[src/rtl/alu_instr_sequencer.sv]
// Control-step sequencer for register ALU instructions: fetches through MAR/MDR/IR,
// then emits per-step datapath strobes until done or illegal, then returns to idle.
module alu_instr_sequencer #(
  parameter int NUM_REGS = 16,
  parameter int INSTR_W  = 32,
  parameter int OPCODE_W = 5,
  parameter int MEM_WAIT = 1
) (
  input  logic                clock,
  input  logic                clear,
  input  logic                start,
  input  logic                mem_ready,
  input  logic [INSTR_W-1:0]  ir,
  output logic                busy,
  output logic                done,
  output logic                illegal,
  output logic                PCout,
  output logic                MARin,
  output logic                IncPC,
  output logic                PCin,
  output logic                Read,
  output logic                MDRin,
  output logic                MDRout,
  output logic                IRin,
  output logic                Yin,
  output logic                Zin,
  output logic                Zlowout,
  output logic                Zhighout,
  output logic                LOin,
  output logic                HIin,
  output logic [NUM_REGS-1:0] reg_out_sel,
  output logic [NUM_REGS-1:0] reg_in_sel,
  output logic [OPCODE_W-1:0] alu_op
);

  typedef enum logic [3:0] {
    S_IDLE, S_T0, S_T1, S_T2, S_T3, S_T4, S_T4U, S_T5, S_T6
  } state_t;

  state_t state, state_nxt;

  logic [OPCODE_W-1:0] opcode;
  logic [3:0]          ra, rb, rc;
  logic                is_binary, is_muldiv, is_unary, legal;
  logic                unused_ir_bits;

  assign opcode = ir[INSTR_W-1 -: OPCODE_W];
  assign ra     = ir[INSTR_W-OPCODE_W-1 -: 4];
  assign rb     = ir[INSTR_W-OPCODE_W-5 -: 4];
  assign rc     = ir[INSTR_W-OPCODE_W-9 -: 4];
  assign unused_ir_bits = ^ir[INSTR_W-OPCODE_W-13:0];

  assign is_binary = (opcode >= OPCODE_W'(3)) && (opcode <= OPCODE_W'(10));
  assign is_muldiv = (opcode == OPCODE_W'(15)) || (opcode == OPCODE_W'(16));
  assign is_unary  = (opcode == OPCODE_W'(17)) || (opcode == OPCODE_W'(18));

  // Only fields the instruction actually uses must name an existing register.
  assign legal = (is_binary && (32'(ra) < NUM_REGS) && (32'(rb) < NUM_REGS) && (32'(rc) < NUM_REGS))
              || ((is_muldiv || is_unary) && (32'(ra) < NUM_REGS) && (32'(rb) < NUM_REGS));

  function automatic logic [NUM_REGS-1:0] one_hot(input logic [3:0] idx);
    one_hot = {{(NUM_REGS-1){1'b0}}, 1'b1} << idx;
  endfunction

  always_ff @(posedge clock or posedge clear) begin
    if (clear) state <= S_IDLE;
    else       state <= state_nxt;
  end

  always_comb begin
    state_nxt = state;
    case (state)
      S_IDLE: if (start) state_nxt = S_T0;
      S_T0:   state_nxt = S_T1;
      S_T1:   if (!(MEM_WAIT != 0 && !mem_ready)) state_nxt = S_T2;
      S_T2:   state_nxt = S_T3;
      S_T3: begin
        if (!legal)        state_nxt = S_IDLE;
        else if (is_unary) state_nxt = S_T4U;
        else               state_nxt = S_T4;
      end
      S_T4:   state_nxt = S_T5;
      S_T4U:  state_nxt = S_IDLE;
      S_T5:   state_nxt = is_muldiv ? S_T6 : S_IDLE;
      S_T6:   state_nxt = S_IDLE;
      default: state_nxt = S_IDLE;
    endcase
  end

  // Moore strobes: decoded from the state register and ir only.
  always_comb begin
    busy = (state != S_IDLE);
    done = 1'b0;   illegal = 1'b0;
    PCout = 1'b0;  MARin = 1'b0;  IncPC = 1'b0;  PCin = 1'b0;
    Read = 1'b0;   MDRin = 1'b0;  MDRout = 1'b0; IRin = 1'b0;
    Yin = 1'b0;    Zin = 1'b0;    Zlowout = 1'b0; Zhighout = 1'b0;
    LOin = 1'b0;   HIin = 1'b0;
    reg_out_sel = '0;
    reg_in_sel  = '0;
    alu_op      = '0;
    case (state)
      S_T0: begin
        PCout = 1'b1; MARin = 1'b1; IncPC = 1'b1; Zin = 1'b1;
      end
      S_T1: begin
        Zlowout = 1'b1; PCin = 1'b1; Read = 1'b1; MDRin = 1'b1;
      end
      S_T2: begin
        MDRout = 1'b1; IRin = 1'b1;
      end
      S_T3: begin
        if (!legal) begin
          illegal = 1'b1;
        end else if (is_unary) begin
          reg_out_sel = one_hot(rb);
          alu_op      = opcode;
          Zin         = 1'b1;
        end else begin
          reg_out_sel = is_muldiv ? one_hot(ra) : one_hot(rb);
          Yin         = 1'b1;
        end
      end
      S_T4: begin
        reg_out_sel = is_muldiv ? one_hot(rb) : one_hot(rc);
        alu_op      = opcode;
        Zin         = 1'b1;
      end
      S_T4U: begin
        Zlowout    = 1'b1;
        reg_in_sel = one_hot(ra);
        done       = 1'b1;
      end
      S_T5: begin
        Zlowout = 1'b1;
        if (is_muldiv) begin
          LOin = 1'b1;
        end else begin
          reg_in_sel = one_hot(ra);
          done       = 1'b1;
        end
      end
      S_T6: begin
        Zhighout = 1'b1; HIin = 1'b1; done = 1'b1;
      end
      default: ;
    endcase
  end

endmodule

[config.mk]
export PLATFORM = asap7
export DESIGN_NAME = alu_instr_sequencer
export DESIGN_NICKNAME = d
export VERILOG_FILES = /design/src/rtl/alu_instr_sequencer.sv
export SDC_FILE = /design/constraint.sdc
export NUM_CORES = 1
export LEC_CHECK = 0
export ABC_CLOCK_PERIOD_IN_PS = 230
export CORE_MARGIN = 1
export CORE_UTILIZATION = 59
export CORNER = TC
export CTS_BUF_LIST = BUFx4_ASAP7_75t_R
export DETAILED_ROUTE_END_ITERATION = 8
export DONT_BUFFER_PORTS = 1
export GPL_ROUTABILITY_DRIVEN = 0
export HOLD_SLACK_MARGIN = 10.0
export PLACE_DENSITY_LB_ADDON = 0.15
export SYNTH_ARGS = -nofsm -noshare
export SYNTH_HDL_FRONTEND = slang
export SYNTH_SLANG_ARGS = --single-unit
[constraint.sdc]
# times in ps, capacitances in fF
create_clock -name clock -period 230 [get_ports clock]
set_input_delay 23 -clock clock [delete_from_list [all_inputs] [get_ports clock]]
set_output_delay 23 -clock clock [all_outputs]
set_load 10 [all_outputs]
* Word level (Yosys, flattened, before mapping)
Index checks and enable logic that the tools add are counted.
Word-level totals: RAM bits 0, bits in read-only memories 0, memories kept 0, bits in registers 4, bits in latches 0, input bits 36, output and inout bits 54
Operators by class: bitwise gates (word level) 0, magnitude comparators 2, shifts and indexed selects 3, div/mod/pow operators 0, equal/unequal tests 14, multiply operators 0, reduce and logical (&&, ||, !) cells 11, mux-type cells 33, add/subtract/negate cells 0
Operator list (count):
- $mux W16 | 5
- $pmux W16 S2 | 2
- $shl A1 B4 Y16 const A | 3
- $pmux W4 S7 | 1
- $eq A4 B3 Y1 const B | 4
- $eq A5 B5 Y1 const B | 3
- $mux W1 | 15
- $mux W4 | 3
- $mux W5 | 2
- $pmux W5 S2 | 1
- $eq A4 B2 Y1 const B | 2
- $eq A5 B4 Y1 const B | 1
- $ge A5 B2 Y1 const B | 1
- $le A5 B4 Y1 const B | 1
- $eq A4 B1 Y1 const B | 1
- $eq A4 B4 Y1 const B | 1
- $logic_not A4 Y1 | 1
- $logic_or A1 B1 Y1 | 4
- $ne A2 B2 Y1 const B | 2
- $pmux W1 S2 | 2
- $reduce_bool A4 Y1 | 1
- $reduce_or A2 Y1 | 2
- $mux W3 | 1
- $reduce_or A3 Y1 | 1
- other kinds (3) | 3

* Depth between registers and ports, before layout
Gate-level depths: netlist of the first run.
depth in word-level cells 6, depth in mapped cells 7, depth with buffers taken out 5

* Least setup slack after synthesis of the first run
OpenSTA, ideal clock, no wires.
path type reg2out, start register state[1], end output port reg_in_sel[12], data arrival time 245.5 ps, stages on the path, launching flop included 7, data required time 207.0 ps, slack -38.5 ps, cells stage by stage DFFASRHQNx1 -> BUFx2 -> INVx1 -> AND3x1 -> AND2x4 -> BUFx6f -> AND3x1
On the way: longest elaborated chain between the ends 2, elaborated cells between the ends (all ways) 3, classes of those cells eq/ne: 2; mux: 1
Ends and longest elaborated chain:
- start, declared | line 40 | state_t state, state_nxt;
- start signal, assigned | line 67 | else state <= state_nxt;
- $eq A4 B3 Y1 | line 101 | case (state)
- $pmux W16 S2 (*) | line 101
- end, declared | line 32 | output logic [NUM_REGS-1:0] reg_in_sel,
Every way passes the cells marked *; elsewhere a longest branch is shown, timed or not.

* Final worst setup path of the first run
start register state[3], end output port reg_out_sel[13]
On the way: longest elaborated chain between the ends 2, elaborated cells between the ends (all ways) 3, classes of those cells eq/ne: 2; mux: 1
Ends and longest elaborated chain:
- $eq A4 B3 Y1 | line 101
- $pmux W16 S2 (*) | line 101
- end, declared | line 31 | output logic [NUM_REGS-1:0] reg_out_sel,
Marked as above.

==> results of run 1 <==
[placed cells by master, fill, tap and decap left out, drive strengths merged]
cell,netlist,layout
AND2,21,22
AND3,47,47
AND4,31,31
AND5,7,7
AO21,37,37
AO22,16,16
AOI21,1,1
BUF,30,43
DFFASRHQN,4,4
INV,20,20
NAND2,5,5
NOR2,9,9
OA21,2,5
OA211,2,2
OAI22,1,1
OR2,4,4
OR3,4,4
OR4,1,1
OR5,1,1
TIEHI,1,4
XNOR2,1,1
[routing by layer]
layer | wire (um) | global-route usage, % | share of wire [%] | up-vias
M1 | - | - | - | 944
M2 | 220 | 24.4 | 30 | 1340
M4 | 99 | 4.48 | 13 | 54
M5 | 31 | 2.80 | 4.2 | 0
M3 | 386 | 26.8 | 52 | 244
M6 | 0 | 0 | 0 | 0
M7 | 0 | 0 | 0 | -
[critical path, stage by stage, from the launching register on]
cell	delay, ps
DFFASRHQNx1	69
BUFx3	29
AND4x2	43
BUFx6f	25
AO22x2	44
[cell usage after synthesis]
master	n	area [um2]
INVx2	1	0.0583
AND5x1	7	0.816
OR3x1	4	0.350
INVx1	19	0.831
AND2x2	20	1.75
OA21x2	2	0.204
TIEHIx1	1	0.0437
AO22x2	16	2.33
NAND2x1	4	0.350
OR5x1	1	0.117
AND4x1	27	2.76
DFFASRHQNx1	4	1.52
BUFx3	7	0.612
AND4x2	4	0.467
BUFx2	19	1.39
AND3x1	47	4.11
AOI21x1	1	0.117
BUFx6f	4	0.583
NOR2x1	9	0.787
NAND2x2	1	0.146
AO21x1	37	3.24
OAI22x1	1	0.146
XNOR2x2	1	0.160
OA211x2	2	0.233
OR4x2	1	0.117
OR2x2	4	0.350
AND2x4	1	0.146
[cell type report]
class | instances | area (um2)
multi-input combinational | 194 | 21.6
fill | 199 | 7.99
timing repair buffer | 40 | 5.09
sequential | 4 | 1.52
tap | 46 | 1.34
inverter | 20 | 0.919
clock buffer | 3 | 0.306
tie | 4 | 0.175
[power groups by stage]
stage          Sequential [mW]  Combinational (mW)  Clock, mW
2_1_floorplan           0.0339               0.301          0
3_3_place_gp            0.0361               0.331          0
3_5_place_dp            0.0362               0.334          0
4_1_cts                 0.0352               0.400     0.0313
5_1_grt                 0.0360               0.439     0.0325
6_report                0.0358               0.430     0.0314
[cell families (layout without fill, tap and decap cells)]
family,Yosys count,after routing,share of synthesized area [%]
AO/OA/AOI/OAI,59,62,26.4
XOR/XNOR,1,1,0.676
buffers and inverters,50,63,14.6
flip-flops,4,4,6.39
other,1,4,0.184
AND/OR/NAND/NOR,130,131,51.7
[worst min path at each step]
stage                     depth (start not counted)  startpoint  slack, ps              endpoint
after floorplan                                   1       clear         10  state[0]$_DFFE_PP0P_
after global placement                            1       clear         12  state[1]$_DFFE_PP0P_
after detailed placement                          1       clear         13  state[1]$_DFFE_PP0P_
after CTS                                         4       clear         13  state[2]$_DFFE_PP0P_
after global routing                              4       clear         17  state[0]$_DFFE_PP0P_
final                                             4       clear         16  state[0]$_DFFE_PP0P_
[timing repair]
action / 4_1_cts / 5_1_grt
hold buffers: 3 / 0
cloned: 5 / 0
pin swaps: 21 / 7
endpoints found under the hold margin: 4 / 0
setup endpoints to repair: 56 / 55
gates resized for setup: 28 / 4
setup buffers: 9 / 9
[metrics by stage]
step	cells	setup TNS, ps	hold WS, ps	worst slack (ps)	instance area [um2]
4_1_cts	303	-1977	13.2	-48.4	30.1
2_1_floorplan	248	-238	10.5	-20.0	25.9
5_1_grt	311	-2573	16.6	-57.2	30.9
3_5_place_dp	283	-315	13.3	-19.8	26.6
6_report	311	-2368	15.8	-52.6	30.9
3_3_place_gp	283	-261	12.4	-17.9	26.6
==> results.cfg, run 1 <==
[timing]
max_freq_ghz = 3.54
relSlewSlack_pct = 78.7
setup_viol = 55
fin_ws_ps = -52.6
skew_ps = 0.603
rsz0062_at_grt = true
drv_slew = 0
worst-slew-pin-transition_ps = 68.3
min_period_over_period_pct = 123
period_needed_ps = 283
hold_violations = 0

[floorplanning]
io_pins = 90
die_w_um = 8.34
core-area_um2 = 38.9
die_area_um2 = 69.6
die_h_um = 8.34
start_util_pct = 61.0
rows = 23

[route]
drc_errors = 0
avgViaCountPerCell = 8.30
drt_iter0_markers = 39
antenna_left = 0
wl_per_cell_um = 2.37
dr.pass1.iters = 4
num_vias = 2582
drt-total-wl_um = 738

[worst_setup_path]
regToRegStartpoint = state[3]$_DFFE_PP0P_
worst_setup_path_startpoint = state[3]$_DFFE_PP0P_
critPathArrivalTime_ps = 260
critPathMaxFanout = 10
rr_endpoint = state[0]$_DFFE_PP0P_
reg2regPathDepth = 8
worstPathRequired_ps = 207
path_class = reg2out
start_kind = flop
cp-end-kind = output port
endpoint = reg_out_sel[13]
reg2reg_slack_ps = -36

[power]
p_per_area_nw_per_um2 = 16100
peakVddDrop_uv = 6300
pwr-share-clk_pct = 6.3
p_sw_share_pct = 52.5
finalPower_mw = 0.497
comb_power_share_pct = 86.5
p_int_mw = 0.236
p_seq_share_pct = 7.2
p_switching_mw = 0.261
leakagePower_nw = 35.6

[run]
drv_cap = 0

[cts]
clock_latency_ps = 44
cts_made_buffers = 3
clk_pin_slew_worst_paths_ps = 10
cts_root_buffer = BUFx4
htree_levels = 1
clock_path_buffers = 2
cts_tree = built
cts_sinks = 4

[synthesis]
syn-mean-instance-area_um2 = 0.0968
seq_area_frac_synth_pct = 6.39
syn_inst = 245
synth_cell_types = 27
ys_warn_count = 1
synth_area_um2 = 23.7
synth-seq-cells = 4

[place]
hpwl_um = 483
portBuffers = 0

[hold_path]
hp-class = in2async

[status]
violations = negative setup slack
run_status = complete, but fails checks

[layout]
fin_util_pct = 79.5
largest_reg_flops = 4
drive_above_1_share_pct = 48.3
reg_top3 = state: 4 flops
diodes = 0
area_growth_pct = 30.3
regMostFlops = state
nets = 303

[grt]
grt_max_degree = 22
grt_pass1_wl_um = 1080
first_global_vias = 2260
grt_overflow = 0
grt_usage_pct = 12.1
No activity file was read; power rests on OpenSTA's default activity.
==> inputs of run 2 (changes only) <==
--- a/config.mk
+++ b/config.mk
@@ -5,7 +5,7 @@
 export SDC_FILE = /design/constraint.sdc
 export NUM_CORES = 1
 export LEC_CHECK = 0
-export ABC_CLOCK_PERIOD_IN_PS = 230
+export ABC_CLOCK_PERIOD_IN_PS = 258
 export CORE_MARGIN = 1
 export CORE_UTILIZATION = 59
 export CORNER = TC
==> constraint.sdc (replaced) <==
# times in ps, capacitances in fF
create_clock -name clock -period 258 [get_ports clock]
set_input_delay 12.9 -clock clock [delete_from_list [all_inputs] [get_ports clock]]
set_output_delay 12.9 -clock clock [all_outputs]
set_load 10 [all_outputs]
==> results.cfg, run 2 (synthesis results as in run 1) <==
[status]
run_status = complete, but fails checks
violations = negative setup slack

[cts]
cts_sinks = 4
clock_path_buffers = 2
cts_tree = built
cts_made_buffers = 3
htree_levels = 1
cts_root_buffer = BUFx4
clock_latency_ps = 45
clk_pin_slew_worst_paths_ps = 10

[timing]
worst-slew-pin-transition_ps = 66.8
drv_slew = 0
max_freq_ghz = 3.67
rsz0062_at_grt = true
setup_viol = 29
min_period_over_period_pct = 106
skew_ps = 0.715
fin_ws_ps = -14.8
period_needed_ps = 273
fin_setup_tns_ps = -317
relSlewSlack_pct = 79.1
hold_violations = 0

[floorplanning]
core-area_um2 = 38.9
start_util_pct = 61.0
die_w_um = 8.34
rows = 23
die_h_um = 8.34
die_area_um2 = 69.6
io_pins = 90

[layout]
nets = 297
drive_above_1_share_pct = 39.8
area_growth_pct = 20.5
final_cell_mix = AND3x1, AO21x1, AND4x1, BUFx6f, INVx1
nFillCells = 203
reg_top3 = state: 4 flops
layout_commonest_cell = AND3x1
largest_reg_flops = 4
regMostFlops = state
diodes = 0

[grt]
first_global_vias = 2113
grt_usage_pct = 11.2
grt_max_degree = 33
grt_pass1_wl_um = 1020
grt_overflow = 0

[worst_setup_path]
worstPathRequired_ps = 245
reg2reg_slack_ps = 24
cp-end-kind = output port
critPathArrivalTime_ps = 260
path_cells = INVx1 > AND3x4 > AND2x4 > AND5x1 > BUFx6f
critPathSlowestCell = DFFASRHQNx1
critPathMaxFanout = 8
start_kind = flop
crit_family = simple AND/OR/NAND/NOR gates
critPathMaxStageDelay_ps = 63
path_class = reg2out
timing.critical_path.buf_inv = 2

[route]
wl_per_cell_um = 2.18
drt-total-wl_um = 664
drt_iter0_markers = 87
avgViaCountPerCell = 8.30
antenna_left = 0
drc_errors = 0
num_vias = 2530
dr.pass1.iters = 4

[power]
p_switching_mw = 0.211
finalPower_mw = 0.361
p_sw_share_pct = 58.4
p_seq_share_pct = 8.8
pwr-share-clk_pct = 8.0
p_per_area_nw_per_um2 = 12600
leakagePower_nw = 32.5
peakVddDrop_uv = 9170
p_int_mw = 0.150
comb_power_share_pct = 83.1

[place]
hpwl_um = 469
portBuffers = 0

[run]
drv_cap = 0

[hold_path]
hp-class = in2reg
==> run 2: final cells by class <==
class                   instances  area, um2  share of cell area (%)
clock buffers                   3      0.306                    1.07
inverters                      20      0.919                    3.21
multi-input cells             193       20.0                    69.8
flip-flops and latches          4       1.52                    5.30
well taps                      46       1.34                    4.69
tie cells                       4      0.175                   0.612
repair buffers                 35       4.37                    15.3
==> run 2: tightest hold or removal path, stage by stage <==
cell     delay, ps
OR4x2           18
NAND2x2         16
AND3x1          22
==> run 2: per-layer routing <==
| metal | up-vias | global-route usage (%) | wire [um] |
|---|---|---|---|
| M3 | 247 | 23.2 | 329 |
| M1 | 930 | - | - |
| M2 | 1300 | 25.0 | 209 |
| M4 | 53 | 3.21 | 96 |
| M7 | - | 0 | 0 |
| M6 | 0 | 0 | 0 |
| M5 | 0 | 2.60 | 29 |
==> run 2: per-stage QoR <==
| step | area (um2) | worst slack [ps] | utilization (%) | hold slack (ps) | instances |
|---|---|---|---|---|---|
| after global placement | 26.0 | 14.4 | 66.8 | 1.09 | 290 |
| final | 28.6 | -14.8 | 73.5 | 12.5 | 305 |
| after floorplan | 23.9 | 0.343 | - | 0.355 | 248 |
| after detailed placement | 26.0 | 12.1 | 66.8 | 1.97 | 290 |
| after CTS | 28.1 | -11.4 | 72.3 | 12.0 | 305 |
| after global routing | 28.6 | -21.2 | 73.5 | 13.1 | 305 |
==> run 2: worst paths after layout <==
| check | from | to | cells after the start |
|---|---|---|---|
| max in group asynchronous | clear | state[2]$_DFFE_PP0P_ | 5 |
| min in group asynchronous | clear | state[3]$_DFFE_PP0P_ | 5 |
| min | ir[31] | state[3]$_DFFE_PP0P_ | 3 |
| max | state[1]$_DFFE_PP0P_ | reg_in_sel[15] | 5 |
| min reg2reg | state[0]$_DFFE_PP0P_ | state[3]$_DFFE_PP0P_ | 3 |
| max reg2reg | state[1]$_DFFE_PP0P_ | state[0]$_DFFE_PP0P_ | 8 |
==> run 2: timing repair <==
action,in CTS,in global routing
endpoints found under the hold margin,4,0
endpoints found under the setup margin,47,43
resized for setup,22,9
hold buffers,4,0
pin swaps,19,4
cloned,3,0
setup buffers,5,0
==> run 2: power groups by stage <==
stage	sequential [mW]	combinational, mW	clock [mW]
finish	0.0318	0.300	0.0290
global route	0.0321	0.307	0.0310
CTS	0.0316	0.280	0.0285
detailed placement	0.0333	0.251	0
global placement	0.0329	0.248	0
floorplan	0.0298	0.245	0
==> inputs of run 3 (changes only) <==
--- a/config.mk
+++ b/config.mk
@@ -7,7 +7,7 @@
 export LEC_CHECK = 0
 export ABC_CLOCK_PERIOD_IN_PS = 258
 export CORE_MARGIN = 1
-export CORE_UTILIZATION = 59
+export CORE_UTILIZATION = 38
 export CORNER = TC
 export CTS_BUF_LIST = BUFx4_ASAP7_75t_R
 export DETAILED_ROUTE_END_ITERATION = 8
==> results.cfg, run 3 (synthesis results as in run 1) <==
[run]
drv_cap = 0

[cts]
clock_latency_ps = 44
cts_made_buffers = 3
htree_levels = 1
cts_tree = built
cts_sinks = 4
clk_pin_slew_worst_paths_ps = 10
cts_root_buffer = BUFx4
clock_path_buffers = 2

[status]
run_status = complete, but fails checks
violations = negative setup slack

[layout]
drive_above_1_share_pct = 41.3
diodes = 0
nets = 302
fin_area_um2 = 29.8
layout_commonest_cell = AND3x1
fin_util_pct = 50.3
largest_reg_flops = 4
regMostFlops = state
final_cell_mix = AND3x1, AO21x1, AND4x1, BUFx6f, INVx1
area_growth_pct = 25.6
layoutNonFillerInstCount = 320
reg_top3 = state: 4 flops

[grt]
grtUsagem4_pct = 2.23
gr-max-usage-layer = M2
grt_max_degree = 33
gr-usage-m2_pct = 18.6
grt_overflow = 0
grt_usage_pct = 7.77
first_global_vias = 2111
grtUsagem3_pct = 14.7
grt_pass1_wl_um = 1030

[timing]
max_freq_ghz = 3.64
relSlewSlack_pct = 81.8
rsz0062_at_grt = true
skew_ps = 0.855
period_needed_ps = 275
setup_viol = 36
min_period_over_period_pct = 106
worst-slew-pin-transition_ps = 58.2
whs_ps = 17.6
hold_violations = 0
drv_slew = 0
fin_ws_ps = -16.7
fin_setup_tns_ps = -398

[power]
p_int_mw = 0.160
pwr-share-clk_pct = 7.5
p_per_area_nw_per_um2 = 12400
comb_power_share_pct = 83.5
peakVddDrop_uv = 3780
p_switching_mw = 0.210
p_seq_share_pct = 9.0
finalPower_mw = 0.370
leakagePower_nw = 34.4
p_sw_share_pct = 56.8

[place]
dp.cells = 304
portBuffers = 0
place_area_um2 = 26.4
hpwl_um = 497
dp_slack_ps = 15.0

[worst_setup_path]
critPathMaxFanout = 9
timing.critical_path.buf_inv = 2
critPathSlowestCell = DFFASRHQNx1
start_kind = flop
critPathMaxStageDelay_ps = 66
reg2reg_slack_ps = 31
path_class = reg2out
worstPathRequired_ps = 245
critPathArrivalTime_ps = 262
crit_family = compound AO/OA/AOI/OAI gates
cp-end-kind = output port
path_cells = INVx2 > AND4x1 > OA21x2 > BUFx6f > AO22x2

[route]
num_vias = 2372
drc_errors = 0
wl_per_cell_um = 2.09
drt_iter0_markers = 45
drt-total-wl_um = 668
dr.pass1.iters = 4
avgViaCountPerCell = 7.41
antenna_left = 0

[floorplanning]
die_h_um = 9.90
die_area_um2 = 98.0
core-area_um2 = 59.2
io_pins = 90
die_w_um = 9.90
rows = 28
start_util_pct = 40.1

[hold_path]
hp-class = in2async
==> run 3: changes by cell type in the layout (fill, tap and decap cells not counted), moves of 2 or more <==
cell / delta
BUFx3: +4
AND2x4: +2
BUFx6f: +2
AND2x2: -2
OA21x2: -2
==> run 3: worst register-to-register path: stages (launching register included) <==
cell,delay (ps)
DFFASRHQNx1,66
INVx2,19
AND4x1,36
OA21x2,29
BUFx6f,22
BUFx3,19
AO21x1,19
==> run 3: cell type report <==
cell class                 count  area (um2)
sequential                     4        1.52
timing repair buffer          42        5.19
clock buffer                   3       0.306
tap                           56        1.63
inverter                      20       0.919
tie                            4       0.175
fill                         353        29.4
multi-input combinational    191        20.0
==> run 3: final timing paths <==
check                                           from                   end  cells after the start
worst min-delay path                           clear  state[1]$_DFFE_PP0P_                      5
worst max-delay path            state[2]$_DFFE_PP0P_       reg_out_sel[12]                      5
worst max register to register  state[2]$_DFFE_PP0P_  state[0]$_DFFE_PP0P_                      6
worst min register to register  state[0]$_DFFE_PP0P_  state[3]$_DFFE_PP0P_                      3
min in group clock                         mem_ready  state[0]$_DFFE_PP0P_                      5
max in group asynchronous                      clear  state[3]$_DFFE_PP0P_                      5
==> run 3: power groups by stage <==
| stage | Sequential, mW | Clock (mW) | Combinational, mW |
|---|---|---|---|
| after global placement | 0.0325 | 0 | 0.257 |
| after floorplan | 0.0298 | 0 | 0.245 |
| after detailed placement | 0.0326 | 0 | 0.258 |
| after global routing | 0.0336 | 0.0287 | 0.317 |
| final | 0.0333 | 0.0277 | 0.309 |
| after CTS | 0.0331 | 0.0273 | 0.282 |
==> run 3: what timing repair did <==
item / CTS / global route
hold buffers: 4 / 0
pin swaps: 25 / 9
setup endpoints to repair: 46 / 46
gates cloned: 1 / 1
hold endpoints to repair: 4 / 0
resized for setup: 26 / 19
setup buffers: 3 / 4
==> run 3: per-layer routing <==
layer | share of wire [%] | routed length [um]
M2 | 39 | 259
M3 | 45 | 303
M4 | 11 | 74
M5 | 4.6 | 31
M6 | 0 | 0
M7 | 0 | 0
